===== src/rtl/scene_pkg.sv =====
// scene_pkg: shared FSM state encoding, screen defaults and pixel field widths for circle_scene_seq
package scene_pkg;
    typedef enum logic [2:0] {IDLE, CLEAR, RING_RUN, RING_GAP, DONE} state_t;
    localparam int SCREEN_W_DEF = 160;
    localparam int SCREEN_H_DEF = 120;
    localparam int XW = 8;
    localparam int YW = 7;
    localparam int CW = 3;
endpackage


===== src/rtl/clear_raster.sv =====
// clear_raster: x/y raster counter for the framebuffer clear
//   clk, rst   : clock, synchronous active-high reset
//   clr        : restart at pixel (0,0)
//   en         : advance one pixel, x fastest, wrapping to (0,0) after the last pixel
//   x, y       : current pixel
//   last_pixel : current pixel is (W-1,H-1)
module clear_raster import scene_pkg::*; #(
    parameter int W = SCREEN_W_DEF,
    parameter int H = SCREEN_H_DEF
) (
    input  logic          clk,
    input  logic          rst,
    input  logic          clr,
    input  logic          en,
    output logic [XW-1:0] x,
    output logic [YW-1:0] y,
    output logic          last_pixel
);
    logic last_x;
    assign last_x     = x == XW'(W - 1);
    assign last_pixel = last_x && y == YW'(H - 1);
    always_ff @(posedge clk) begin
        if (rst || clr) begin
            x <= '0;
            y <= '0;
        end else if (en) begin
            x <= last_x ? '0 : x + 1'b1;
            y <= last_x ? (last_pixel ? '0 : y + 1'b1) : y;
        end
    end
endmodule


===== src/rtl/circle_scene_seq.sv =====
// circle_scene_seq: clears the 160x120 framebuffer, then draws NUM_RINGS concentric rings via circle
//   clk, rst                         : clock, synchronous active-high reset
//   go                               : level start, sampled in IDLE
//   centre_x/y, base_radius/colour   : scene inputs, latched at go
//   circ_start, circ_centre_x/y,
//   circ_radius, circ_colour         : request to the circle drawer
//   circ_done, circ_x/y, circ_pcol,
//   circ_plot                        : handshake and pixel stream from the circle drawer
//   vga_x/y, vga_colour, vga_plot    : pixel stream to vga_adapter
//   busy, done                       : scene status
module circle_scene_seq import scene_pkg::*; #(
    parameter int SCREEN_W    = SCREEN_W_DEF,
    parameter int SCREEN_H    = SCREEN_H_DEF,
    parameter int NUM_RINGS   = 4,
    parameter int RADIUS_STEP = 8
) (
    input  logic          clk,
    input  logic          rst,
    input  logic          go,
    input  logic [8:0]    centre_x,
    input  logic [7:0]    centre_y,
    input  logic [7:0]    base_radius,
    input  logic [CW-1:0] base_colour,
    output logic          circ_start,
    output logic [8:0]    circ_centre_x,
    output logic [7:0]    circ_centre_y,
    output logic [7:0]    circ_radius,
    output logic [CW-1:0] circ_colour,
    input  logic          circ_done,
    input  logic [XW-1:0] circ_x,
    input  logic [YW-1:0] circ_y,
    input  logic [CW-1:0] circ_pcol,
    input  logic          circ_plot,
    output logic [XW-1:0] vga_x,
    output logic [YW-1:0] vga_y,
    output logic [CW-1:0] vga_colour,
    output logic          vga_plot,
    output logic          busy,
    output logic          done
);
    localparam int IW = 4;
    state_t        state;
    logic [IW-1:0] i;
    logic [7:0]    br;
    logic [CW-1:0] bc;
    logic [11:0]   r12;
    logic [XW-1:0] rx;
    logic [YW-1:0] ry;
    logic          last_pixel;
    clear_raster #(.W(SCREEN_W), .H(SCREEN_H)) u_raster (
        .clk        (clk),
        .rst        (rst),
        .clr        (state == IDLE && go),
        .en         (state == CLEAR),
        .x          (rx),
        .y          (ry),
        .last_pixel (last_pixel)
    );
    // Ring parameters follow the registered ring index, so they are already valid when circ_start rises.
    always_comb begin
        r12         = 12'(br) + 12'(i) * 12'(RADIUS_STEP);
        circ_radius = r12 > 12'd255 ? 8'hFF : r12[7:0];
        circ_colour = bc + CW'(i);
        vga_x       = state == RING_RUN ? circ_x : rx;
        vga_y       = state == RING_RUN ? circ_y : ry;
        vga_colour  = state == RING_RUN ? circ_pcol : '0;
        vga_plot    = state == CLEAR || (state == RING_RUN && circ_plot);
    end
    always_ff @(posedge clk) begin
        if (rst) begin
            state         <= IDLE;
            i             <= '0;
            br            <= '0;
            bc            <= '0;
            circ_centre_x <= '0;
            circ_centre_y <= '0;
            circ_start    <= 1'b0;
            busy          <= 1'b0;
            done          <= 1'b0;
        end else begin
            case (state)
                IDLE: if (go) begin
                    state         <= CLEAR;
                    i             <= '0;
                    br            <= base_radius;
                    bc            <= base_colour;
                    circ_centre_x <= centre_x;
                    circ_centre_y <= centre_y;
                    busy          <= 1'b1;
                end
                CLEAR: if (last_pixel) begin
                    state      <= RING_RUN;
                    circ_start <= 1'b1;
                end
                RING_RUN: if (circ_done) begin
                    state      <= RING_GAP;
                    circ_start <= 1'b0;
                end
                RING_GAP: if (i == IW'(NUM_RINGS - 1)) begin
                    state <= DONE;
                    busy  <= 1'b0;
                    done  <= 1'b1;
                end else begin
                    state      <= RING_RUN;
                    i          <= i + 1'b1;
                    circ_start <= 1'b1;
                end
                DONE: if (!go) begin
                    state <= IDLE;
                    done  <= 1'b0;
                end
                default: state <= IDLE;
            endcase
        end
    end
endmodule


===== config.mk =====
export PLATFORM = asap7
export DESIGN_NAME = circle_scene_seq
export DESIGN_NICKNAME = d
export VERILOG_FILES = /design/src/rtl/scene_pkg.sv /design/src/rtl/clear_raster.sv /design/src/rtl/circle_scene_seq.sv
export SDC_FILE = /design/constraint.sdc
export NUM_CORES = 1
export LEC_CHECK = 0
export ABC_AREA = 0
export BUFFER_PORTS_ARGS = -buffer_cell BUFx4_ASAP7_75t_R
export CORE_ASPECT_RATIO = 2
export CORE_UTILIZATION = 50
export CORNER = TC
export DETAILED_ROUTE_END_ITERATION = 8
export HOLD_SLACK_MARGIN = 3.0
export PLACE_DENSITY = 0.79
export SLEW_MARGIN = 10
export SYNTH_ARGS = -nofsm -noshare
export SYNTH_HDL_FRONTEND = slang
export SYNTH_SLANG_ARGS = --single-unit

===== constraint.sdc =====
# times in ps, capacitances in fF
create_clock -name clk -period 1060 [get_ports clk]
set_input_delay 212 -clock clk [delete_from_list [all_inputs] [get_ports clk]]
set_output_delay 212 -clock clk [all_outputs]
set_load 3 [all_outputs]

== After elaboration in Yosys (flattened, before gate mapping) ==
Cells that the tools add are included.
Storage, ports and cells
  bits in registers: 53
  bits in latches: 0
  memory bits (writable): 0
  ROM bits: 0
  bits of input ports: 51
  memories: 0
Operators by class
  add/sub/neg operators: 5
  $mul: 0
  div/mod/pow operators: 0
  $lt $le $gt $ge: 1
  eq/ne operators: 13
  shift-type cells: 0
  mux-type cells: 25
  bitwise gates (word level): 0
  reductions and logical operators: 16
Operators by type and width (count)
  two-way mux 8 bit: 3
  two-way mux 3 bit: 6
  case mux 3 bit (5 select lines): 1
  two-way mux 7 bit: 2
  != test 2 bit, second input constant: 6
  adder 8 x 7 -> 9 bit: 1
  greater-than comparator 9 x 8 -> 1 bit, second input constant: 1
  AND reduction 3 bit: 3
  adder 8 x 1 -> 8 bit, second input constant: 1
  equality test 8 bit, second input constant: 1
  two-way mux 4 bit: 2
  case mux 4 bit (2 select lines): 1
  AND reduction 4 bit: 2
  adder 7 x 1 -> 7 bit, second input constant: 1
  equality test 7 bit, second input constant: 1
  two-way mux 1 bit: 7
  equality test 3 x 2 -> 1 bit, second input constant: 2
  adder 4 x 1 -> 4 bit, second input constant: 1
  equality test 4 x 2 -> 1 bit, second input constant: 1
  case mux 1 bit (2 select lines): 2
  AND reduction 2 bit: 2
  nonzero test 2 bit: 2
  adder 3 bit: 1
  equality test 3 x 1 -> 1 bit, second input constant: 1
  other kinds (6): 9

== Depth between registers and ports, before layout ==
Gate-level depths: netlist of run 1.
  depth after elaboration: 4
  mapped depth: 10
  depth with buffers taken out: 7

== Modules after synthesis ==
From an unflattened synthesis of run 1, not the netlist that was laid out.
Second synthesis, totals
  cells, all modules: 354
  area total of the unflattened synthesis: 43.098 um^2
Modules (own cells, without submodules)
  circle_scene_seq: instances 1, cells an instance 252, area an instance 30.822 um^2, sequential area each 11.081 um^2
  clear_raster: instances 1, cells an instance 102, area an instance 12.276 um^2, sequential area each 4.374 um^2

== Least setup slack after synthesis of run 1 ==
No wires, ideal clock.
  path type: reg-to-output
  start: register i[0]
  end: output circ_radius[5]
  arrival time: 309.8 ps
  required time: 848.0 ps
  path slack: 538.2 ps
  stages on the path, launching flop included: 11
  path buffers: 3
  cell sequence: DFFHQNx1 BUFx2 OR2x2 BUFx2 FAx1 INVx1 MAJx2 MAJx2 OR2x2 BUFx2 NAND2x1
Between the ends
  word-level cells in the longest chain between the ends: 3
RTL lines
  start: declaration: RTL line circle_scene_seq.sv:43  | logic [IW-1:0] i;
  start signal: assignment: RTL line circle_scene_seq.sv:105  | i <= i + 1'b1;
  adder 8 x 7 -> 9 bit (*): RTL line circle_scene_seq.sv:61  | r12 = 12'(br) + 12'(i) * 12'(RADIUS_STEP);
  greater-than comparator 9 x 8 -> 1 bit: RTL line circle_scene_seq.sv:62  | circ_radius = r12 > 12'd255 ? 8'hFF : r12[7:0];
  two-way mux 8 bit (*): RTL line circle_scene_seq.sv:62
  end: declaration: RTL line circle_scene_seq.sv:27  | output logic [7:0] circ_radius,
Every way passes the cells marked *; elsewhere a longest branch is shown, timed or not.

== Final worst setup path of run 1 ==
Ends and elaborated chain as after synthesis.

==> results of run 1 <==
[layer usage]
metal  GRT usage (%)  routed length, um  vias to the layer above
M1                 -                  -                     1239
M4              3.29                 74                       57
M5              4.08                 54                        0
M2              17.0                289                     1587
M6                 0                  0                        0
M3              16.4                396                      156
M7                 0                  0                        -
[registers in the layout, summed over array words and instances (netlist names)]
| signal | cells |
|---|---|
| circ_centre_x | 9 |
| br | 8 |
| circ_centre_y | 8 |
| u_raster.x | 8 |
| u_raster.y | 7 |
| i | 4 |
| bc | 3 |
| state | 3 |
| busy | 1 |
| circ_start | 1 |
| done | 1 |
[cells by family (layout without fill, tap and decap cells)]
logic type               count (synthesis)  count (layout)
flip-flops                              53              53
XOR/XNOR                                15              15
AND/OR/NAND/NOR                        127             127
buffers and inverters                   55             142
AO/OA/AOI/OAI                           67              67
adder cells (fa/ha/maj)                  6               6
[area by class of cell]
| type | instances | area (um2) | share of cell area (%) |
|---|---|---|---|
| Sequential cell | 53 | 15.5 | 29.0 |
| Tap cell | 94 | 2.74 | 5.14 |
| Multi-Input combinational cell | 215 | 22.3 | 41.9 |
| Inverter | 32 | 1.40 | 2.63 |
| Clock buffer | 8 | 0.991 | 1.86 |
| Timing Repair Buffer | 102 | 10.4 | 19.5 |
[worst min-delay path by stage]
stage | from | depth (start not counted) | endpoint
2_1_floorplan | circ_start | 1 | circ_start
3_3_place_gp | circ_start | 1 | circ_start
3_5_place_dp | circ_start | 1 | circ_start
4_1_cts | circ_start | 1 | circ_start
5_1_grt | circ_start | 1 | circ_start
6_report | circ_start | 1 | circ_start
[power by group through the flow]
stage / clock network, mW / registers, mW / logic [mW]
after global routing: 0.0380 / 0.0720 / 0.0568
after floorplan: 0 / 0.0726 / 0.0379
final: 0.0357 / 0.0716 / 0.0544
after CTS: 0.0363 / 0.0716 / 0.0548
after detailed placement: 0 / 0.0742 / 0.0546
after global placement: 0 / 0.0742 / 0.0538
[per-stage QoR]
step,hold slack (ps),setup slack (ps)
2_1_floorplan,56.5,538
3_3_place_gp,58.3,530
3_5_place_dp,58.8,528
4_1_cts,58.5,460
5_1_grt,62.5,450
6_report,58.1,461
[worst max-delay path, cell delays in order, from the launching register on]
cell	delay, ps
DFFHQNx1	88
OR2x2	45
FAx1	31
INVx1	18
MAJx2	31
MAJx2	33
OR2x2	36
NAND2x1	18
BUFx4	28
[placed cells by master, fill, tap and decap left out, drive strengths merged, types with 2 or more instances in the layout]
cell    instances
NAND2          32
AND3           17
AO21           18
INV            32
MAJ             4
OR3            11
DFFHQN         53
OR2            26
AND4            2
XOR2            7
OA211          30
XNOR2           8
NOR2           17
OR4             8
AND2           11
FA              2
OA21            4
BUF           110
AOI21           5
OAI21           7
==> impl_metrics.json, run 1 <==
{
  "status": "finished, final reports clean",
  "rows": 47,
  "crit_end": "circ_radius[5]",
  "dp.cells": 496,
  "async_flop_share_pct": 0,
  "p_leak_nw": 51.6,
  "dieArea_um2": 124,
  "powerDensity_mw_per_mm2": 3030,
  "drive_gt1_share_pct": 49.0,
  "drt-wirelength-per-cell_um": 1.62,
  "fin_nets": 462,
  "worstReg2RegEnd": "i[0]",
  "drc": 0,
  "drt_pre_antenna_iters": 4,
  "cts_max_level": 2,
  "synthAdderAreaFrac_pct": 2.28,
  "final_area_um2": 53.3,
  "ys_types": 28,
  "netSwitchingFraction_pct": 29.2,
  "yosys_register_bits": 53,
  "cts.sinks": 53,
  "rsz0062_at_grt": "no",
  "gp_congestion": 0.529,
  "grt_pass1_wl_um": 1320,
  "grt_pass1_vias": 3053,
  "yosys.area.top_type_share_pct": 37.8,
  "ff2ff_path_depth": 6,
  "p_clk_share_pct": 22.1,
  "clockRootBuffer": "BUFx4",
  "io_buffers": 100,
  "ys_seq_area_share_pct": 37.8,
  "ir_drop_mv": 0.857,
  "yosysWarnings": 1,
  "cts_setup_buffers": 0,
  "totalWireLength_um": 815,
  "hold_viol_final": 0,
  "ys_top_cells_by_area": "DFFHQNx1 (38%), OA211x2 (8.6%), NAND2x1 (6.8%)",
  "core_area_um2": 80.2,
  "slew_headroom_pct": 48.3,
  "post_dp_cell_area_um2": 52.3,
  "startpoint": "i[0]",
  "cp.arrival_ps": 387,
  "syn_area_um2": 40.9,
  "utilization_pct": 66.5,
  "p_total_mw": 0.162,
  "hpwl_um": 626,
  "holdBufCountCts": 0,
  "crit_required_ps": 848,
  "synth_area_leader_cell": "DFFHQNx1",
  "area_growth_syn_to_layout_pct": 30.4,
  "timing.rr.start": "state[0]",
  "p_switching_mw": 0.0472,
  "clk_latency_ps": 58,
  "fillCellCount": 453,
  "comb_power_share_pct": 33.6,
  "synth_compound_area_share_pct": 18.3,
  "dominantRegCellSynth": "DFFHQNx1",
  "clock_skew_ps": 3.18,
  "cts_tree": "done",
  "syn_area_per_cell_um2": 0.127,
  "cp-end-kind": "output pin",
  "worstSetupStartpointType": "flip-flop",
  "hold_path_class": "reg2reg",
  "ios": 101,
  "synth-simple-area-share_pct": 28.1,
  "cp_max_fo": 10,
  "post-route-period-util_pct": 56.5,
  "num_vias": 3039,
  "grt.total_usage_pct": 8.30,
  "drt_iter0_markers": 79,
  "seqPwrFrac_pct": 44.3,
  "initial_core_util_pct": 51.0,
  "die_w_um": 8.39,
  "die_h_um": 14.8,
  "synth_most_common_cell": "DFFHQNx1",
  "synth-xor-area-share_pct": 5.89,
  "period_needed_ps": 599,
  "ctsResizeCount": 0,
  "vias_per_cell": 6.03,
  "cts_buffers": 5,
  "synthCells": 323,
  "fin_cells": 504,
  "cap_violations": 0,
  "final.setup.tns_ps": 0,
  "worstMarginPinSlew_ps": 165,
  "p_int_mw": 0.114,
  "cts.clk_slew.worst_paths_ps": 28,
  "crit_type": "reg2out",
  "antenna_left": 0,
  "setup_viol": 0,
  "syn-num-nets": 376,
  "cts_buffer_depth": 2,
  "synth_comb_area_leader": "simple AND/OR/NAND/NOR gates",
  "grt_max_degree": 42,
  "diodes": 0,
  "ff2ff_setup_slack_ps": 712,
  "overflow": 0,
  "fmax_mhz": 1670,
  "synthTopCellsByCount": "DFFHQNx1 (53), INVx1 (32), NAND2x1 (32), OA211x2 (30), OR2x2 (26)",
  "slew_viol_final": 0
}
(Power assumes the default switching activity.)
==> inputs of run 2 (changes only) <==
--- a/config.mk
+++ b/config.mk
@@ -8,11 +8,11 @@
 export ABC_AREA = 0
 export BUFFER_PORTS_ARGS = -buffer_cell BUFx4_ASAP7_75t_R
 export CORE_ASPECT_RATIO = 2
-export CORE_UTILIZATION = 50
+export CORE_UTILIZATION = 47
 export CORNER = TC
 export DETAILED_ROUTE_END_ITERATION = 8
 export HOLD_SLACK_MARGIN = 3.0
-export PLACE_DENSITY = 0.79
+export PLACE_DENSITY = 0.78
 export SLEW_MARGIN = 10
 export SYNTH_ARGS = -nofsm -noshare
 export SYNTH_HDL_FRONTEND = slang
==> constraint.sdc (replaced) <==
# times in ps, capacitances in fF
create_clock -name clk -period 550 [get_ports clk]
set_input_delay 110 -clock clk [delete_from_list [all_inputs] [get_ports clk]]
set_output_delay 110 -clock clk [all_outputs]
set_load 3 [all_outputs]
==> run 2 against run 1 <==
Against the previous run: final cell count rose by 0.40%; clock-buffer cell count did not move; core utilization fell by 2.9 points; worst hold slack got worse by 0.069 ps; critical endpoint is now vga_y[0]; largest power group unchanged; highest routed layer unchanged.
==> impl_metrics.json, run 2 (same netlist as run 1, synthesis figures left out) <==
{
  "largest_reg_flops": 9,
  "powerDensity_mw_per_mm2": 6220,
  "cts.clk_slew.worst_paths_ps": 29,
  "setup_viol": 0,
  "cp-end-kind": "output pin",
  "status": "finished, final reports clean",
  "cts_buffers": 5,
  "gp_congestion": 0.527,
  "cp.arrival_ps": 385,
  "rows": 48,
  "vias_per_cell": 5.86,
  "area_growth_syn_to_layout_pct": 31.7,
  "period_needed_ps": 495,
  "drt_iter0_markers": 67,
  "drc": 0,
  "cap_violations": 0,
  "hold_viol_final": 0,
  "final.setup.tns_ps": 0,
  "clock_skew_ps": 3.63,
  "drt-wirelength-per-cell_um": 1.64,
  "totalWireLength_um": 831,
  "num_vias": 2967,
  "overflow": 0,
  "utilization_pct": 63.6,
  "worstSetupStartpointType": "flip-flop",
  "io_buffers": 100,
  "worstMarginPinSlew_ps": 166,
  "drt_pre_antenna_iters": 4,
  "cp_max_fo": 23,
  "cts_tree": "done",
  "p_leak_nw": 52.4,
  "ios": 101,
  "post-route-period-util_pct": 90.1,
  "rsz0062_at_grt": "no",
  "cts_buffer_depth": 2,
  "die_h_um": 15.2,
  "cts_setup_buffers": 0,
  "grt_pass1_vias": 3050,
  "dieArea_um2": 130,
  "layout_commonest_cell": "BUFx4",
  "crit_type": "reg2out",
  "grt.total_usage_pct": 8.14,
  "fin_nets": 462,
  "antenna_left": 0,
  "grt_pass1_wl_um": 1390,
  "initial_core_util_pct": 48.3,
  "die_w_um": 8.59,
  "post_dp_cell_area_um2": 52.4,
  "cts_max_level": 2,
  "core_area_um2": 84.7,
  "crit_required_ps": 440,
  "fmax_mhz": 2020,
  "clockRootBuffer": "BUFx4",
  "diodes": 0,
  "slew_headroom_pct": 48.1,
  "hpwl_um": 663,
  "holdBufCountCts": 0,
  "cts.sinks": 53,
  "mostFrequentLayoutCells": "BUFx4 (105), DFFHQNx1 (53), INVx1 (32), NAND2x1 (32), OA211x2 (30)",
  "p_total_mw": 0.335,
  "slew_viol_final": 0,
  "ir_drop_mv": 2.37,
  "ctsResizeCount": 0,
  "top_register": "circ_centre_x",
  "grt_max_degree": 31,
  "hold_path_class": "reg2reg",
  "drive_gt1_share_pct": 49.0,
  "clk_latency_ps": 59,
  "final_area_um2": 53.8
}
-- run 2: power breakdown --
| group | leakage [nW] | total, mW | internal [mW] | switching [mW] |
|---|---|---|---|---|
| logic | 38.5 | 0.105 | 0.0575 | 0.0474 |
| registers | 11.8 | 0.138 | 0.129 | 0.00873 |
| clock network | 2.10 | 0.0919 | 0.0544 | 0.0375 |
| total | 52.4 | 0.335 | 0.241 | 0.0935 |
-- run 2: cell type report --
| class | instances | area (um2) |
|---|---|---|
| inverter | 32 | 1.40 |
| multi-input combinational | 215 | 22.3 |
| tap | 96 | 2.80 |
| clock buffer | 8 | 1.46 |
| sequential | 53 | 15.5 |
| fill | 488 | 30.9 |
| timing repair buffer | 102 | 10.4 |
-- run 2: routing by layer --
layer  share of wire [%]  vias up  routed length, um  GRT usage (%)
M1                     -     1240                  -              -
M2                    33     1522                278           14.8
M3                    53      149                441           18.2
M4                   7.6       56                 63           2.60
M5                   5.8        0                 48           3.79
M6                     0        0                  0              0
M7                     0        -                  0              0
-- run 2: final timing paths --
path | startpoint | endpoint | slack, ps | cells past startpoint
worst max-delay path | state[1] | vga_y[0] | 55 | 6
worst min-delay path | circ_start | circ_start | 58 | 1
worst max register to register | state[0] | br[4] | 190 | 5
worst min register to register | circ_start | circ_start | 58 | 1
-- run 2: through the flow --
stage | setup slack (ps) | std cells | hold slack (ps)
global placement | 129 | 498 | 59.2
CTS | 54.3 | 506 | 59.2
finish | 54.5 | 506 | 58.0
global route | 36.6 | 506 | 61.2
floorplan | 130 | 323 | 56.5
detailed placement | 124 | 498 | 58.7
-- run 2: critical path: stages, from the launching register on --
cell and delay [ps]:
DFFHQNx1 83, INVx1 40, AND3x1 69, BUFx3 58, NOR2x1 19, AO21x1 24
BUFx4 28
